[src/rtl/fcpu_pkg.sv]
// Shared widths and functional-unit indices for the CPU datapath, plus the
// round-robin pointer helper used by the CDB arbiter and issue arbitration.
package fcpu_pkg;

    localparam int RSV_ID_W    = 4;
    localparam int DATA_W      = 32;
    localparam int CDB_W       = RSV_ID_W + DATA_W;
    localparam int N_CDB_UNITS = 4;

    localparam int U_ALU = 0;
    localparam int U_BR  = 1;
    localparam int U_MEM = 2;
    localparam int U_FPU = 3;

    typedef logic [CDB_W-1:0] cdb_word_t;

    // The pointer wraps modulo the unit count, which need not be a power of two.
    function automatic int rr_wrap_inc(input int idx, input int n);
        return (idx == n - 1) ? 0 : idx + 1;
    endfunction

endpackage

[src/rtl/rr_arbiter.sv]
// Combinational round-robin arbiter: the first requester at or after ptr
// wins, wrapping back to the lowest requester when none sits above ptr.
module rr_arbiter #(
    parameter int N     = 4,
    parameter int PTR_W = $clog2(N)
) (
    input  logic [N-1:0]     req,
    input  logic [PTR_W-1:0] ptr,
    output logic [N-1:0]     grant,
    output logic [PTR_W-1:0] grant_idx
);

    logic             hi_found;
    logic             lo_found;
    logic [PTR_W-1:0] hi_idx;
    logic [PTR_W-1:0] lo_idx;

    // Two searches in one pass: the lowest requester overall, and the lowest
    // requester at or above ptr; the latter takes precedence.
    always_comb begin
        hi_found = 1'b0;
        lo_found = 1'b0;
        hi_idx   = '0;
        lo_idx   = '0;
        for (int j = 0; j < N; j++) begin
            if (req[j] && !lo_found) begin
                lo_found = 1'b1;
                lo_idx   = PTR_W'(j);
            end
            if (req[j] && !hi_found && (PTR_W'(j) >= ptr)) begin
                hi_found = 1'b1;
                hi_idx   = PTR_W'(j);
            end
        end
        grant_idx = hi_found ? hi_idx : lo_idx;
    end

    always_comb begin
        grant = '0;
        for (int j = 0; j < N; j++) begin
            grant[j] = req[j] && (grant_idx == PTR_W'(j));
        end
    end

endmodule

[src/rtl/cdb_arbiter.sv]
// Common data bus arbiter: picks one execution-unit result per cycle in
// round-robin order and broadcasts it from a register one cycle later.
module cdb_arbiter
    import fcpu_pkg::*;
#(
    parameter int N_UNITS = N_CDB_UNITS,
    parameter int CDB_W   = fcpu_pkg::CDB_W
) (
    input  logic                     clk,
    input  logic                     rst,
    input  logic [N_UNITS*CDB_W-1:0] u_cdb,
    input  logic [N_UNITS-1:0]       u_valid,
    output logic [N_UNITS-1:0]       u_ready,
    output logic [CDB_W-1:0]         cdb,
    output logic                     cdb_valid,
    output logic [N_UNITS*16-1:0]    grant_cnt
);

    localparam int PTR_W = $clog2(N_UNITS);

    logic [PTR_W-1:0] rr_ptr;
    logic [N_UNITS-1:0] req;
    logic [N_UNITS-1:0] grant;
    logic [PTR_W-1:0] grant_idx;
    logic any_grant;
    logic [CDB_W-1:0] words [N_UNITS];
    logic [15:0] cnt [N_UNITS];

    // Masking requests during reset keeps producers' results pending.
    assign req       = rst ? '0 : u_valid;
    assign u_ready   = grant;
    assign any_grant = |grant;

    for (genvar k = 0; k < N_UNITS; k++) begin : g_unit
        assign words[k]              = u_cdb[k*CDB_W +: CDB_W];
        assign grant_cnt[k*16 +: 16] = cnt[k];
    end

    rr_arbiter #(
        .N     (N_UNITS),
        .PTR_W (PTR_W)
    ) u_rr (
        .req       (req),
        .ptr       (rr_ptr),
        .grant     (grant),
        .grant_idx (grant_idx)
    );

    always_ff @(posedge clk) begin
        if (rst) begin
            cdb       <= '0;
            cdb_valid <= 1'b0;
            rr_ptr    <= '0;
        end else if (any_grant) begin
            cdb       <= words[grant_idx];
            cdb_valid <= 1'b1;
            rr_ptr    <= PTR_W'(rr_wrap_inc(int'(grant_idx), N_UNITS));
        end else begin
            cdb_valid <= 1'b0;
        end
    end

    always_ff @(posedge clk) begin
        for (int k = 0; k < N_UNITS; k++) begin
            if (rst) begin
                cnt[k] <= '0;
            end else if (grant[k]) begin
                cnt[k] <= cnt[k] + 16'd1;
            end
        end
    end

endmodule

[config.mk]
export PLATFORM = asap7
export DESIGN_NAME = cdb_arbiter
export DESIGN_NICKNAME = d
export VERILOG_FILES = /design/src/rtl/fcpu_pkg.sv /design/src/rtl/rr_arbiter.sv /design/src/rtl/cdb_arbiter.sv
export SDC_FILE = /design/constraint.sdc
export NUM_CORES = 1
export LEC_CHECK = 0
export BUFFER_PORTS_ARGS = -buffer_cell BUFx2_ASAP7_75t_R
export CORE_MARGIN = 2
export CORE_UTILIZATION = 25
export CORNER = BC
export CTS_CLUSTER_DIAMETER = 15
export CTS_CLUSTER_SIZE = 30
export DETAILED_ROUTE_END_ITERATION = 7
export SLEW_MARGIN = 20
export SYNTH_ARGS = -nofsm -noshare
export SYNTH_HDL_FRONTEND = slang
export SYNTH_HIERARCHICAL = 1
export SYNTH_MINIMUM_KEEP_SIZE = 0
export SYNTH_SLANG_ARGS = --single-unit
[constraint.sdc]
# times in ps, capacitances in fF
create_clock -name clk -period 410 [get_ports clk]
set_clock_uncertainty 10 [all_clocks]
set_input_delay 102.5 -clock clk [delete_from_list [all_inputs] [get_ports clk]]
set_output_delay 102.5 -clock clk [all_outputs]
set_load 10 [all_outputs]
[asap7_excerpts/config.mk]
# Excerpt of asap7/config.mk
# The design's config.mk overrides what is set with ?=.
export DONT_USE_CELLS          = *x1p*_ASAP7* *xp*_ASAP7*
export DONT_USE_CELLS          += SDF* ICG*
export IO_PLACER_H             ?= M4
export IO_PLACER_V             ?= M5
export MIN_ROUTING_LAYER       ?= M2
export MIN_CLK_ROUTING_LAYER   ?= M4
export MAX_ROUTING_LAYER       ?= M7
[asap7_excerpts/tech.lef]
# Excerpt of asap7/lef/asap7_tech_1x_201209.lef
LAYER M2
  TYPE ROUTING ;
  DIRECTION HORIZONTAL ;
  WIDTH 0.018 ;
  PITCH 0.045 0.036 ;
END M2
LAYER M3
  TYPE ROUTING ;
  DIRECTION VERTICAL ;
  PITCH 0.036 ;
  WIDTH 0.018 ;
END M3
LAYER M4
  TYPE ROUTING ;
  DIRECTION HORIZONTAL ;
  PITCH 0.048 ;
  WIDTH 0.024 ;
END M4
LAYER M5
  TYPE ROUTING ;
  DIRECTION VERTICAL ;
  PITCH 0.048 ;
  WIDTH 0.024 ;
END M5
LAYER M6
  TYPE ROUTING ;
  DIRECTION HORIZONTAL ;
  PITCH 0.064 ;
  WIDTH 0.032 ;
END M6
LAYER M7
  TYPE ROUTING ;
  DIRECTION VERTICAL ;
  PITCH 0.064 ;
  WIDTH 0.032 ;
  TYPE ROUTING ;
  DIRECTION VERTICAL ;
END M7
# Excerpt of asap7/lef/asap7sc7p5t_28_R_1x_220121a.lef
SITE asap7sc7p5t
  CLASS CORE ;
  SIZE 0.054 BY 0.270 ;
END asap7sc7p5t
[asap7_excerpts/setRC.tcl]
# Excerpt of asap7/setRC.tcl
# kohm/um and fF/um, for estimates until the routed wires are extracted.
set_layer_rc -layer M2 -resistance 4.62311E-02 -capacitance 1.84542E-01
set_layer_rc -layer M3 -resistance 3.63251E-02 -capacitance 1.53955E-01
set_layer_rc -layer M4 -resistance 2.03083E-02 -capacitance 1.89434E-01
set_layer_rc -layer M5 -resistance 1.93005E-02 -capacitance 1.71593E-01
set_layer_rc -layer M6 -resistance 1.18619E-02 -capacitance 1.76146E-01
set_layer_rc -layer M7 -resistance 1.25311E-02 -capacitance 1.47030E-01
set_wire_rc -signal -resistance 3.23151E-02 -capacitance 1.73323E-01
set_wire_rc -clock -resistance 5.13971E-02 -capacitance 1.44549E-01
[asap7_excerpts/cells.lib]
/* Parts of the Liberty data used for synthesis and timing (excerpt, values as in the source).
   Cells: for some kinds of gate, the type with the most total area after synthesis of the first
   run. It also covers part of the worst setup path after layout of the first run. Some of that
   path's arcs have their delay table, with only the index points near the path's slews and loads.
   Of an arc's conditions, only those that set its delay on the path are kept. Units and nominal
   conditions, the same in each file, are given once. Everything else is left out. */
/* asap7/lib/NLDM/asap7sc7p5t_AO_RVT_FF_nldm_211120.lib.gz */
library (asap7sc7p5t_AO_RVT_FF_nldm_211120) {
  delay_model : table_lookup;
  capacitive_load_unit (1,ff);
  leakage_power_unit : "1pW";
  time_unit : "1ps";
  voltage_unit : "1V";
  input_threshold_pct_fall : 50;
  input_threshold_pct_rise : 50;
  nom_temperature : 0;
  nom_voltage : 0.77;
  output_threshold_pct_fall : 50;
  output_threshold_pct_rise : 50;
  slew_lower_threshold_pct_fall : 10;
  slew_lower_threshold_pct_rise : 10;
  slew_upper_threshold_pct_fall : 90;
  slew_upper_threshold_pct_rise : 90;
  operating_conditions (PVT_0P77V_0C) {
    process : 1;
    temperature : 0;
    voltage : 0.77;
  }
  lu_table_template (delay_template_7x7_x1) {
    variable_1 : input_net_transition;
    variable_2 : total_output_net_capacitance;
  }
  cell (AO21x1_ASAP7_75t_R) {
    area : 0.08748;
    pin (Y) {
      direction : output;
      function : "(A1 * A2) + (B)";
      timing () {
        related_pin : "A1";
        timing_sense : positive_unate;
        timing_type : combinational;
        cell_fall (delay_template_7x7_x1) {
          index_1 ("10, 20");
          index_2 ("0.72, 1.44");
          values ( \
            "15.7496, 17.9323", \
            "18.6259, 20.8265" \
          );
        }
      }
    }
    pin (A1) {
      direction : input;
      capacitance : 0.620008;
    }
    pin (A2) {
      direction : input;
      capacitance : 0.634173;
    }
    pin (B) {
      direction : input;
      capacitance : 0.634463;
    }
  }
}
/* asap7/lib/NLDM/asap7sc7p5t_INVBUF_RVT_FF_nldm_220122.lib.gz */
library (asap7sc7p5t_INVBUF_RVT_FF_nldm_211120) {
  lu_table_template (delay_template_7x7_x1) {
    variable_1 : input_net_transition;
    variable_2 : total_output_net_capacitance;
  }
  cell (INVx1_ASAP7_75t_R) {
    area : 0.04374;
    leakage_power () {
      value : 32.6162;
    }
    pin (Y) {
      direction : output;
      function : "!A";
      timing () {
        related_pin : "A";
        timing_sense : negative_unate;
        timing_type : combinational;
        cell_rise (delay_template_7x7_x1) {
          index_1 ("10, 20");
          index_2 ("2.88, 5.76, 11.52");
          values ( \
            "12.5882, 20.1878, 35.2695", \
            "16.0743, 23.6779, 38.7117" \
          );
        }
      }
    }
    pin (A) {
      direction : input;
      capacitance : 0.683716;
    }
  }
}
/* asap7/lib/NLDM/asap7sc7p5t_OA_RVT_FF_nldm_211120.lib.gz */
library (asap7sc7p5t_OA_RVT_FF_nldm_211120) {
  lu_table_template (delay_template_7x7_x1) {
    variable_1 : input_net_transition;
    variable_2 : total_output_net_capacitance;
  }
  cell (OA211x2_ASAP7_75t_R) {
    area : 0.11664;
    leakage_power () {
      value : 109.87;
    }
    pin (Y) {
      direction : output;
      function : "(A1 * B * C) + (A2 * B * C)";
      timing () {
        related_pin : "B";
        timing_sense : positive_unate;
        timing_type : combinational;
        when : "(A1 * A2 * C)";
        cell_fall (delay_template_7x7_x1) {
          index_1 ("5, 10, 20");
          index_2 ("5.76, 11.52");
          values ( \
            "33.0229, 40.6906", \
            "34.6137, 42.2793", \
            "37.7473, 45.4664" \
          );
        }
      }
    }
    pin (A1) {
      direction : input;
      capacitance : 0.541166;
    }
    pin (A2) {
      direction : input;
      capacitance : 0.570419;
    }
    pin (B) {
      direction : input;
      capacitance : 0.437017;
    }
    pin (C) {
      direction : input;
      capacitance : 0.447261;
    }
  }
}
/* asap7/lib/NLDM/asap7sc7p5t_SIMPLE_RVT_FF_nldm_211120.lib.gz */
library (asap7sc7p5t_SIMPLE_RVT_FF_nldm_250407) {
  lu_table_template (delay_template_7x7) {
    variable_1 : input_net_transition;
    variable_2 : total_output_net_capacitance;
  }
  cell (AND2x2_ASAP7_75t_R) {
    area : 0.08748;
    pin (Y) {
      direction : output;
      function : "(A * B)";
      timing () {
        related_pin : "B";
        timing_sense : positive_unate;
        timing_type : combinational;
        cell_rise (delay_template_7x7) {
          index_1 ("20, 40");
          index_2 ("1.44, 2.88, 5.76");
          values ( \
            "18.674, 21.1732, 25.5252", \
            "22.2, 24.7497, 29.1523" \
          );
        }
      }
    }
    pin (A) {
      direction : input;
      capacitance : 0.565527;
    }
    pin (B) {
      direction : input;
      capacitance : 0.577011;
    }
  }
}
/* asap7/lib/NLDM/asap7sc7p5t_SEQ_RVT_FF_nldm_220123.lib */
library (asap7sc7p5t_SEQ_RVT_FF_nldm_220123) {
  cell (DFFHQNx1_ASAP7_75t_R) {
    area : 0.2916;
    leakage_power () {
      value : 150.698;
    }
    pin (QN) {
      direction : output;
      function : "IQN";
    }
    pin (CLK) {
      direction : input;
      capacitance : 0.52201;
    }
    pin (D) {
      direction : input;
      capacitance : 0.62135;
    }
    ff (IQN,IQNN) {
      clocked_on : "CLK";
      next_state : "!D";
    }
  }
}
# Yosys cells after proc, flatten, opt, wreduce, memory -nomap -nowiden
# Memory sizes are Yosys's and may differ from the RTL's.
# Cells that the tools add are included.
# totals
n_memories	1
latch_bits	0
rom_bits	0
input_bits	150
ramBits	64
register_bits	39
wordCells	81
# classes
order_cmp	4
addsub	5
shifts	0
reduce_logical	21
n_bitwise	5
eq_ne	4
n_mux	38
n_mul	0
div	0
# mem_list
memory	words	width	rd	rd_clocked_by_memory_dff	wr	line_no	text
cnt	4	16	4	0	4	cdb_arbiter.sv:27	logic [15:0] cnt [N_UNITS];
# ops
operator	n
$bmux 36 s2	1
$mux 36	2
$add 16x1->16 const B	4
$mux 16	4
$mux 1	24
$logic_and 1x1->1	13
$mux 2	6
$logic_not 1->1	6
$eq 2x1->1 const B	2
$eq 2x2->1 const B	2
$ge 1x2->1 const A	2
$mux 4	1
$or 1x1->1	4
$reduce_or 4->1	1
$ge 3x3->1 const B	1
$not 2->3	1
$add 2x1->2 const B	1
$ge 2x2->1 const A	1
$logic_not 2->1	1

# Logic depth before layout (Yosys ltp)
# Gate-level depths: netlist of the first run.
# depth
word_depth	21
depth_mapped	14

# By module
# The synthesis of the first run kept the hierarchy.
# by_module_without_submodules
mod	seq_area_each_um2	cells_per_inst	area_per_inst_um2	instances
cdb_arbiter	30.035	830	92.058	1
rr_arbiter	0.000	31	3.339	1

# Worst setup path before layout of the first run
# OpenSTA, ideal clock, no wires.
# synth_path
path_kind	input -> register
start	input port rst
end	memory cnt[2][14] (netlist: cnt[1][14])
required_time_ps	385.0
setup_slack_ps	18.4
setup_ps	15.0
arrival_time_ps	366.6
stages	12
cell_sequence	INVx1 > BUFx2 > BUFx2 > AND2x2 > BUFx10 > OA22x2 > OAI22x1 > AND2x2 > INVx1 > OR5x1 > OR5x1 > AOI21x1
# synth_rtl
item	line_no	text
start: declaration	cdb_arbiter.sv:10	input logic rst,
end: declaration	cdb_arbiter.sv:27	

# Worst setup path after layout of the first run
# layout_path
start	input port rst
end	output port u_ready[3]
# layout_via
word_cells_on_any_way	32
cone_classes	eq/ne (1); mux (15); reduce/logical (16)
# layout_rtl
item	line_no	text
$mux 4 (*)	cdb_arbiter.sv:30	assign req = rst ? '0 : u_valid;
net req[2]	cdb_arbiter.sv:22	logic [N_UNITS-1:0] req;
$logic_and 1x1->1 (2 in a row)	rr_arbiter.sv:30	if (req[j] && !hi_found && (PTR_W'(j) >= ptr)) begin
$mux 1	rr_arbiter.sv:30	
$logic_not 1->1	rr_arbiter.sv:30	
$logic_and 1x1->1	rr_arbiter.sv:30	
$mux 2 / $mux 1 (equally long branches)	rr_arbiter.sv:30	
$mux 2 (*)	rr_arbiter.sv:35	grant_idx = hi_found ? hi_idx : lo_idx;
$eq 2x2->1 (*)	rr_arbiter.sv:41	grant[j] = req[j] && (grant_idx == PTR_W'(j));
$logic_and 1x1->1 (*)	rr_arbiter.sv:41	
end: declaration	cdb_arbiter.sv:13	output logic [N_UNITS-1:0] u_ready,
# Mark *: on every way through the listed nets, which the timed path passes. The rest lies on a longest branch.

# The excerpt's cells in the synthesized netlist of the first run
# synth_cells_by_type
cell	n	area_um2
DFFHQNx1	103	30.035
OA211x2	84	9.798
INVx1	188	8.223
AO21x1	20	1.750
AND2x2	18	1.575
other types (31)	448	44.017
total	861	95.397

# Worst setup path after layout of the first run, arc by arc
# Loads are pin plus wire capacitance. Wire resistance can move a delay away from a plain table lookup.
# layout_path_start
path_kind	input -> output
input_arrival_ps	102.5
# layout_arcs
cell	arc	edge_in_out	input_wire_delay_ps	in_slew_ps	fanout	load_fF	cell_delay_ps	out_arrival_ps
BUFx2	A -> Y	fall -> fall	0.1	0.2	2	2.92	13.9	116.4
INVx1	A -> Y	fall -> rise	0.6	11.0	8	5.80	20.4	137.4
AND2x2	B -> Y	rise -> rise	0.5	37.8	5	5.01	27.4	165.3
INVx1	A -> Y	rise -> fall	0.5	20.0	4	2.77	13.9	179.7
AO21x1	A1 -> Y	fall -> fall	0.2	18.2	1	0.73	18.1	198.0
OA211x2	B -> Y	fall -> fall	0.1	7.8	8	6.43	34.2	232.2
BUFx2	A -> Y	fall -> fall	1.7	25.2	1	10.23	30.1	264.1
# layout_path_end
arrival_time_ps	265.3
required_time_ps	297.5
setup_slack_ps	32.2

==> impl_metrics.env, run 1 <==
export IMPL_status="finished clean"
export IMPL_tns_ps=0
export IMPL_slew_headroom_pct=30.5
export IMPL_r2r_cells=9
export IMPL_io_pins=255
export IMPL_clockBufferDepth=2
export IMPL_rsz0062_at_grt="no"
export IMPL_final_cell_count_no_fill=1231
export IMPL_crit_start="rst"
export IMPL_dp_hpwl_mm=2.20
export IMPL_critPathMaxFanout=8
export IMPL_ir_worst_vdd_uv=2240
export IMPL_wirelength_mm=2.78
export IMPL_cp_arrival_ps=265
export IMPL_critical_path_top_delay_family="buffers and inverters"
export IMPL_r2r_slack_ps=88
export IMPL_whs_ps=29.7
export IMPL_syn_cell_area_sq_um=95.4
export IMPL_dp_cells=1215
export IMPL_htreeDepth=3
export IMPL_cts_buffers=9
export IMPL_cts_tree="done"
export IMPL_r2r_start="rr_ptr[1]"
export IMPL_path_cells="BUFx2, INVx1, AND2x2, INVx1, AO21x1, OA211x2, BUFx2"
export IMPL_ctsResizeCount=0
export IMPL_placed_area_sq_um=116
export IMPL_yosysTopAreaCell="DFFHQNx1"
export IMPL_drc=0
export IMPL_root_buffer="BUFx4"
export IMPL_area_delta_synth_final_pct=23.3
export IMPL_die_h_microns=23.5
export IMPL_synth_seq_area_share_pct=31.5
export IMPL_netlist_area_leader_share_pct=31.5
export IMPL_end_kind="primary output"
export IMPL_worstPathRequired_ps=298
export IMPL_synth_cell_types=36
export IMPL_cts_hold_fix_buffers=0
export IMPL_core_sq_um=373
export IMPL_reg2reg_to="cdb[15]"
export IMPL_worst_skew_pair_late_latency_ps=53
export IMPL_post_cts_setup_buffers=0
export IMPL_cpPeakStageDelay_ps=34
export IMPL_total_power_mw=1.09
export IMPL_cp_num_buf_inv=4
export IMPL_dieArea_sq_um=554
export IMPL_ant_nets=0
export IMPL_finalSetupViolCount=0
export IMPL_clock_sinks=103
export IMPL_grt_max_degree=77
export IMPL_ys_ff_latch=103
export IMPL_synth_nets=1011
export IMPL_n_antenna_cell=0
export IMPL_wire_per_inst_microns=2.26
export IMPL_synth_area_per_cell_sq_um=0.111
export IMPL_worstHoldPathType="reg -> reg"
export IMPL_worstMarginPinSlew_ps=222
export IMPL_netlist_instances=861
export IMPL_ys_warn_count=33
export IMPL_path_class="in -> out"
export IMPL_hold_path_depth=1
export IMPL_slew_violations=0
export IMPL_nNetsFinal=1234
export IMPL_layout_drive_gt1_share_pct=42.5
export IMPL_cp_start_kind="primary input"
export IMPL_final_area_sq_um=118
export IMPL_ys_top_cells_by_area="DFFHQNx1, OA211x2, INVx1"
export IMPL_die_x_microns=23.5
export IMPL_hold_viol=0
export IMPL_critPathSlowestCell="OA211x2"
export IMPL_port_buffers=254
export IMPL_num_rows=71
export IMPL_vias_per_cell=6.55
export IMPL_globalRoute_totalOverflow=0
export IMPL_grt_pass1_wl_mm=4.18
export IMPL_period_share_pct=92.1
export IMPL_max_freq_mhz=2650
export IMPL_drt_first_pass_iters=3
export IMPL_layout_setup_ws_ps=32.2
export IMPL_initial_core_util_pct=25.6
export IMPL_vias=8058
export IMPL_path_clk_slew_ps=23
export IMPL_power_density_mw_per_mm2=9290
export IMPL_min_period_ps=378
export IMPL_post_route_util_pct=31.6
export IMPL_first_global_vias=7392
export IMPL_pre_cts_slack_ps=32.2
export IMPL_drt_initial_drc_count=170
export IMPL_p_leak_nw=74.0
export IMPL_hold_end="cnt[0][30]"
export IMPL_grt_usage_pct=5.90
export IMPL_min_from="cnt[0][30]"
export IMPL_max_cap_violations=0
export IMPL_place_gp_congestion=0.567
cells by family (layout without fill, tap and decap cells):
logic type             Yosys count  in the layout  synth area share (%)
buffers and inverters          243            471                  13.5
AO/OA/AOI/OAI                  188            188                  23.1
XOR/XNOR                        11             11                  1.85
flip-flops                     103            103                  31.5
AND/OR/NAND/NOR                316            316                  30.1
state kept, by name (all words and copies together), names as in the netlist:
register	flops
rr_ptr	2
cdb	36
cdb_valid	1
cnt	64
routing by layer:
layer  share of wire (%)  up-vias  routed length (microns)  global-route usage [%]
M4                    17      104                      471                    5.25
M7                     0        -                        0                       0
M3                    41      524                     1130                    9.99
M2                    38     4153                     1060                    12.2
M1                     -     3277                        -                       -
M6                     0        0                        0                       0
M5                   4.3        0                      120                    1.92
worst register-to-register path, stage by stage (launching register included):
cell and delay, ps:
DFFHQNx1 38, INVx1 35, INVx8 17, NAND2x2 8, AO21x1 15, OA211x2 36
BUFx24 27, OA211x2 92, OR3x1 22, AOI21x1 9
cells in the mapped netlist:
cell type and n:
XNOR2x2 11, OR4x1 22, AND4x1 2, DFFHQNx1 103
OR4x2 1, BUFx6f 2, OR5x1 11, OA211x2 84
OAI22x1 1, OR3x4 1, OR5x2 1, AO21x1 20
NOR3x1 1, OA31x2 1, NAND2x2 1, BUFx10 1
BUFx3 3, AO22x1 1, BUFx12f 1, BUFx4f 1
OR3x1 68, AND3x1 35, AOI22x1 1, INVx8 1
AO31x2 5, BUFx2 46, OA21x2 7, AND5x1 5
AND2x2 18, OR2x2 49, OA22x2 1, INVx1 188
NOR2x1 16, OAI21x1 26, NAND2x1 85, AOI21x1 41
layout make-up:
type	instances	area (sq um)
Multi-Input combinational cell	515	52.5
Timing Repair Buffer	266	20.5
Clock buffer	12	1.66
Sequential cell	103	30.0
Clock inverter	4	0.408
Tap cell	142	4.14
Fill cell	1818	255
Inverter	189	8.37
power by group:
part	internal (mW)	switching [mW]	total (mW)
registers	0.414	0.0141	0.428
logic	0.174	0.231	0.405
clock network	0.113	0.146	0.259
worst max-delay path by stage:
stage / slack, ps / cells after the start / to
3_5_place_dp: 32 / 7 / u_ready[3]
5_1_grt: 26 / 7 / u_ready[3]
2_1_floorplan: 18 / 12 / cnt[1][14]
4_1_cts: 32 / 7 / u_ready[3]
6_report: 32 / 7 / u_ready[3]
3_3_place_gp: 36 / 8 / u_ready[0]
cell usage in the layout (no fill, tap or decap), types with 2 or more instances in the layout:
cell type and instances:
BUFx6f 4, AOI21x1 41, AND4x1 2, OR5x1 11, BUFx3 6, OR4x1 22
INVx6 2, DFFHQNx1 103, NOR2x1 16, BUFx2 255, OA211x2 84, BUFx24 3
INVx1 188, AO21x1 20, AO31x2 5, BUFx4 9, XNOR2x2 11, OR3x1 68
OAI21x1 26, AND2x2 18, AND3x1 35, OA21x2 7, OR2x2 49, AND5x1 5
NAND2x1 85
No activity file was read; power rests on OpenSTA's default activity.
==> run 2: changes to the inputs <==
--- a/config.mk
+++ b/config.mk
@@ -6,12 +6,15 @@
 export NUM_CORES = 1
 export LEC_CHECK = 0
 export BUFFER_PORTS_ARGS = -buffer_cell BUFx2_ASAP7_75t_R
+export CELL_PAD_IN_SITES_DETAIL_PLACEMENT = 0
+export CELL_PAD_IN_SITES_GLOBAL_PLACEMENT = 1
 export CORE_MARGIN = 2
 export CORE_UTILIZATION = 25
 export CORNER = BC
 export CTS_CLUSTER_DIAMETER = 15
 export CTS_CLUSTER_SIZE = 30
 export DETAILED_ROUTE_END_ITERATION = 7
+export PLACE_DENSITY_LB_ADDON = 0.1
 export SLEW_MARGIN = 20
 export SYNTH_ARGS = -nofsm -noshare
 export SYNTH_HDL_FRONTEND = slang
==> run 2 against run 1 <==
Non-clock buffer count fell by 1. Critical path depth did not move. Count of clock-buffer cells in the layout rose by 2. Total power fell by 0.27%. Via count fell by 1.3%. Clock power barely moved. Flip-flop and latch count did not move.
==> impl_metrics.env, run 2 (same netlist as run 1, synthesis figures left out) <==
export IMPL_status="finished clean"
export IMPL_ctsResizeCount=0
export IMPL_grt_max_degree=67
export IMPL_post_cts_setup_buffers=0
export IMPL_first_global_vias=7540
export IMPL_slew_headroom_pct=55.5
export IMPL_io_pins=255
export IMPL_die_h_microns=23.5
export IMPL_critPathMaxFanout=8
export IMPL_whs_ps=30.0
export IMPL_finalSetupViolCount=0
export IMPL_regMostFlops="cnt"
export IMPL_path_cells="BUFx2, INVx2, AND2x2, INVx1, AO21x1, OA211x2, BUFx2"
export IMPL_globalRoute_totalOverflow=0
export IMPL_cts_hold_fix_buffers=0
export IMPL_slew_violations=0
export IMPL_port_buffers=254
export IMPL_ant_nets=0
export IMPL_post_route_util_pct=31.5
export IMPL_layout_drive_gt1_share_pct=42.6
export IMPL_wl_m3_mm=1.21
export IMPL_power_density_mw_per_mm2=9270
export IMPL_drt_first_pass_iters=4
export IMPL_dieArea_sq_um=554
export IMPL_worstMarginPinSlew_ps=143
export IMPL_tns_ps=0
export IMPL_max_freq_mhz=2740
export IMPL_n_antenna_cell=0
export IMPL_vias=7952
export IMPL_drc=0
export IMPL_end_kind="primary output"
export IMPL_mostFrequentLayoutCell="BUFx2"
export IMPL_routed_top_layer="M5"
export IMPL_clock_sinks=103
export IMPL_clockBufferDepth=2
export IMPL_m2Wirelength_mm=1.18
export IMPL_dp_hpwl_mm=2.33
export IMPL_drt_initial_drc_count=125
export IMPL_cp_start_kind="primary input"
export IMPL_worst_skew_pair_late_latency_ps=53
export IMPL_period_share_pct=89.2
export IMPL_place_gp_congestion=0.553
export IMPL_critPathSlowestCell="OA211x2"
export IMPL_worstPathRequired_ps=298
export IMPL_min_period_ps=366
export IMPL_path_clk_slew_ps=23
export IMPL_cts_tree="done"
export IMPL_vias_per_cell=6.47
export IMPL_wire_per_inst_microns=2.43
export IMPL_p_leak_nw=74.0
export IMPL_core_sq_um=373
export IMPL_final_cell_mix="BUFx2, INVx1, DFFHQNx1, NAND2x1, OA211x2"
export IMPL_htreeDepth=3
export IMPL_path_class="in -> out"
export IMPL_m4_length_microns=381
export IMPL_cts_buffers=9
export IMPL_ir_worst_vdd_uv=1660
export IMPL_total_power_mw=1.09
export IMPL_wirelength_mm=2.99
export IMPL_cp_arrival_ps=253
export IMPL_rsz0062_at_grt="no"
export IMPL_area_delta_synth_final_pct=23.2
export IMPL_num_rows=71
export IMPL_grt_pass1_wl_mm=4.43
export IMPL_die_x_microns=23.5
export IMPL_nNetsFinal=1233
export IMPL_max_cap_violations=0
export IMPL_initial_core_util_pct=25.6
export IMPL_largest_register_ffs=64
export IMPL_cpPeakStageDelay_ps=34
export IMPL_hold_viol=0
export IMPL_worstHoldPathType="reg -> reg"
export IMPL_reg_top3="cnt x64, cdb x36, rr_ptr x2"
export IMPL_n_fill_cell=1973
export IMPL_root_buffer="BUFx4"
export IMPL_grt_usage_pct=6.40
export IMPL_path_common_cell="BUFx2"
-- run 2: cell types whose count changed in the layout (fill, tap and decap cells not counted) --
| cell | before | now |
|---|---|---|
| INVx6 | 2 | 1 |
| INVx1 | 188 | 187 |
| BUFx2 | 255 | 256 |
| BUFx3 | 6 | 5 |
| BUFx4f | 0 | 1 |
| INVx2 | 0 | 1 |
| INVx3 | 1 | 0 |
-- run 2: worst max-delay path: cells and delay by family --
family	cells	cell delay (ps)
AO/OA/AOI/OAI	2	52
AND/OR/NAND/NOR	1	24
buffers and inverters	4	70
-- run 2: cell type report --
| type | instances | area, sq um | share of cell area (%) |
|---|---|---|---|
| Multi-Input combinational cell | 515 | 52.5 | 44.7 |
| Sequential cell | 103 | 30.0 | 25.6 |
| Timing Repair Buffer | 265 | 20.4 | 17.4 |
| Inverter | 189 | 8.38 | 7.13 |
| Tap cell | 142 | 4.14 | 3.52 |
| Clock buffer | 14 | 1.85 | 1.58 |
| Clock inverter | 2 | 0.219 | 0.186 |
-- run 2: routing by layer --
layer  global-route usage, %  vias up
M7                         0        -
M6                         0        0
M5                      3.12        0
M4                      4.68      159
M3                      10.8      423
M2                      13.2     4095
M1                         -     3275
-- run 2: worst paths after layout --
kind / from / endpoint / slack [ps] / depth (start not counted)
max: rst / u_ready[3] / 44 / 7
min: cnt[0][30] / cnt[0][30] / 30 / 1
max reg2reg: rr_ptr[1] / cdb[19] / 108 / 9
min reg2reg: cnt[0][30] / cnt[0][30] / 30 / 1
-- run 2: report_power, final --
part / leakage, nW / switching [mW] / internal [mW]
combinational: 55.4 / 0.232 / 0.172
sequential: 16.9 / 0.0135 / 0.414
clock: 1.72 / 0.140 / 0.118
total: 74.0 / 0.385 / 0.704
-- run 2: stage by stage --
stage               cells  setup WS (ps)  cell area [sq um]
CTS                  1230           42.5                118
detailed placement   1214           42.8                115
global placement     1214           43.6                115
finish               1230           44.5                118
floorplan             861           18.4               95.4
global route         1230           36.1                118
==> run 3: changes to the inputs <==
--- a/config.mk
+++ b/config.mk
@@ -5,6 +5,7 @@
 export SDC_FILE = /design/constraint.sdc
 export NUM_CORES = 1
 export LEC_CHECK = 0
+export ABC_AREA = 1
 export BUFFER_PORTS_ARGS = -buffer_cell BUFx2_ASAP7_75t_R
 export CELL_PAD_IN_SITES_DETAIL_PLACEMENT = 0
 export CELL_PAD_IN_SITES_GLOBAL_PLACEMENT = 1
==> run 3 against run 2 <==
Total power is 19% higher. Global-route usage rose by 0.062 points. Wire length grew 5.6%. Setup slack lost 4.8 ps. Largest power group is now combinational logic. Synthesized cell count increased by 4.1%. Final cell count up 4.3%. Sequential share of layout area shrank 1.3 points. Sequential power increased by 7.9%. Critical endpoint is now u_ready[1].
==> impl_metrics.env, run 3 <==
export IMPL_status="finished clean"
export IMPL_n_antenna_cell=0
export IMPL_cp_start_kind="primary input"
export IMPL_slew_violations=0
export IMPL_port_buffers=254
export IMPL_regMostFlops="cnt"
export IMPL_grt_max_degree=53
export IMPL_min_period_ps=370
export IMPL_max_freq_mhz=2700
export IMPL_tns_ps=0
export IMPL_synth_common_cells="OA21x2, NOR2x1, INVx1"
export IMPL_clock_power_share_pct=18.2
export IMPL_final_cell_mix="BUFx2, OA21x2, NOR2x1, INVx1, DFFHQNx1"
export IMPL_p_int_mw=0.773
export IMPL_cp_num_buf_inv=5
export IMPL_dieArea_sq_um=586
export IMPL_path_cells="BUFx2, INVx2, AND2x2, INVx1, OAI21x1, AOI21x1, NOR2x2, INVx1, NOR2x2, BUFx2"
export IMPL_crit_start="rst"
export IMPL_nNetsFinal=1281
export IMPL_cts_hold_fix_buffers=0
export IMPL_die_h_microns=24.2
export IMPL_dp_hpwl_mm=2.52
export IMPL_die_x_microns=24.2
export IMPL_dp_cells=1268
export IMPL_area_delta_synth_final_pct=21.6
export IMPL_ys_async_sr_fraction_pct=0
export IMPL_drt_initial_drc_count=89
export IMPL_ys_ff_latch=103
export IMPL_core_sq_um=402
export IMPL_path_class="in -> out"
export IMPL_first_global_vias=7813
export IMPL_multi_input_area_sq_um=61.6
export IMPL_initial_core_util_pct=25.3
export IMPL_ff_latch_area_sq_um=30.0
export IMPL_seq_power_share_pct=35.8
export IMPL_netlist_instances=896
export IMPL_p_switching_mw=0.520
export IMPL_end_kind="primary output"
export IMPL_vias=8100
export IMPL_max_cap_violations=0
export IMPL_r2r_start="rr_ptr[1]"
export IMPL_post_cts_setup_buffers=0
export IMPL_yosysTopAreaCell="DFFHQNx1"
export IMPL_htreeDepth=3
export IMPL_ir_worst_vdd_uv=2150
export IMPL_place_gp_congestion=0.550
export IMPL_yosysMostFrequentCell="OA21x2"
export IMPL_rsz0062_at_grt="no"
export IMPL_reg_top3="cnt x64, cdb x36, rr_ptr x2"
export IMPL_grt_pass1_wl_mm=4.68
export IMPL_ys_dominant_reg_cell="DFFHQNx1"
export IMPL_wl_m3_mm=1.24
export IMPL_min_from="cnt[0][8]"
export IMPL_critical_path_top_delay_family="buffers and inverters"
export IMPL_cts_tree="done"
export IMPL_cp_num_cells=10
export IMPL_wire_per_inst_microns=2.47
export IMPL_netlist_area_leader_share_pct=29.4
export IMPL_ctsResizeCount=0
export IMPL_synth_cell_types=28
export IMPL_power_density_mw_per_mm2=10400
export IMPL_mostFrequentLayoutCell="BUFx2"
export IMPL_p_leak_nw=70.0
export IMPL_sw_frac_of_total_pct=40.2
export IMPL_hold_viol=0
export IMPL_synth_area_per_cell_sq_um=0.114
export IMPL_m2Wirelength_mm=1.25
export IMPL_worstPathRequired_ps=298
export IMPL_num_rows=74
export IMPL_worstHoldPathType="reg -> reg"
export IMPL_clockBufferDepth=2
export IMPL_globalRoute_totalOverflow=0
export IMPL_m4_length_microns=491
export IMPL_cpPeakStageDelay_ps=28
export IMPL_r2r_cells=13
export IMPL_cts_buffers=9
export IMPL_synth_seq_area_share_pct=29.4
export IMPL_ant_nets=0
export IMPL_vias_per_cell=6.31
export IMPL_drc=0
export IMPL_r2r_slack_ps=115
export IMPL_synth_nets=1046
export IMPL_layout_drive_gt1_share_pct=43.2
export IMPL_cp_arrival_ps=258
export IMPL_worstMarginPinSlew_ps=162
export IMPL_root_buffer="BUFx4"
export IMPL_path_clk_slew_ps=24
export IMPL_period_share_pct=90.3
export IMPL_slew_headroom_pct=49.2
export IMPL_clock_sinks=103
export IMPL_hold_path_depth=1
export IMPL_syn_cell_area_sq_um=102
export IMPL_ys_top_cells_by_area="DFFHQNx1, OA21x2, NOR2x1"
export IMPL_n_fill_cell=2106
export IMPL_wirelength_mm=3.16
export IMPL_largest_register_ffs=64
export IMPL_worst_skew_pair_late_latency_ps=53
export IMPL_drt_first_pass_iters=4
export IMPL_grt_usage_pct=6.46
export IMPL_io_pins=255
export IMPL_power_frac_comb_pct=46.1
export IMPL_critPathMaxFanout=5
export IMPL_critPathSlowestCell="BUFx2"
export IMPL_finalSetupViolCount=0
export IMPL_final_cell_count_no_fill=1283
export IMPL_ys_warn_count=33
-- run 3: layer usage --
layer / vias to the layer above / GRT usage [%] / part of all wire, %
M7: - / 0 / 0
M6: 0 / 0 / 0
M5: 0 / 2.54 / 5.8
M4: 153 / 5.51 / 16
M3: 415 / 10.9 / 39
M2: 4182 / 13.1 / 40
M1: 3350 / - / -
-- run 3: worst paths after layout --
path / endpoint
max: u_ready[1]
min: cnt[0][8]
max reg2reg: cdb[13]
min reg2reg: cnt[0][8]
-- run 3: kinds of logic (layout without fill, tap and decap cells) --
group           count (synthesis)  in the layout  synth area share [%]
flops                         103            103                  29.4
buf+inv                       185            424                  10.3
xor+xnor                        5              5                 0.786
simple gates                  298            298                  28.1
compound gates                305            305                  31.4
-- run 3: cell type report --
class	instances	share of cell area, %
sequential	103	24.2
clock inverter	2	0.118
clock buffer	13	1.30
multi-input combinational	608	49.7
timing repair buffer	271	16.3
inverter	138	4.97
tap	148	3.48
-- run 3: power groups by stage --
stage	sequential (mW)	combinational, mW	clock, mW
after global routing	0.465	0.626	0.253
after global placement	0.478	0.605	0
after CTS	0.463	0.605	0.244
final	0.462	0.595	0.235
after floorplan	0.475	0.505	0
after detailed placement	0.478	0.605	0
-- run 3: through the flow --
step / total power, mW / hold WS (ps) / setup slack (ps) / cell area [sq um] / utilization, %
after floorplan: 0.980 / 28.0 / 3.21 / 102 / -
after global placement: 1.08 / 29.1 / 34.3 / 122 / 30.4
after detailed placement: 1.08 / 29.3 / 33.0 / 122 / 30.4
after CTS: 1.31 / 30.0 / 39.0 / 124 / 30.8
after global routing: 1.34 / 32.3 / 32.8 / 124 / 30.8
final: 1.29 / 29.9 / 39.6 / 124 / 30.8
-- run 3: worst reg2reg max path, delay by kind of cell (launching register included) --
family / cells / stage delay (ps)
AND/OR/NAND/NOR: 2 / 19
AO/OA/AOI/OAI: 5 / 98
buffers and inverters: 6 / 117
flip-flops: 1 / 40
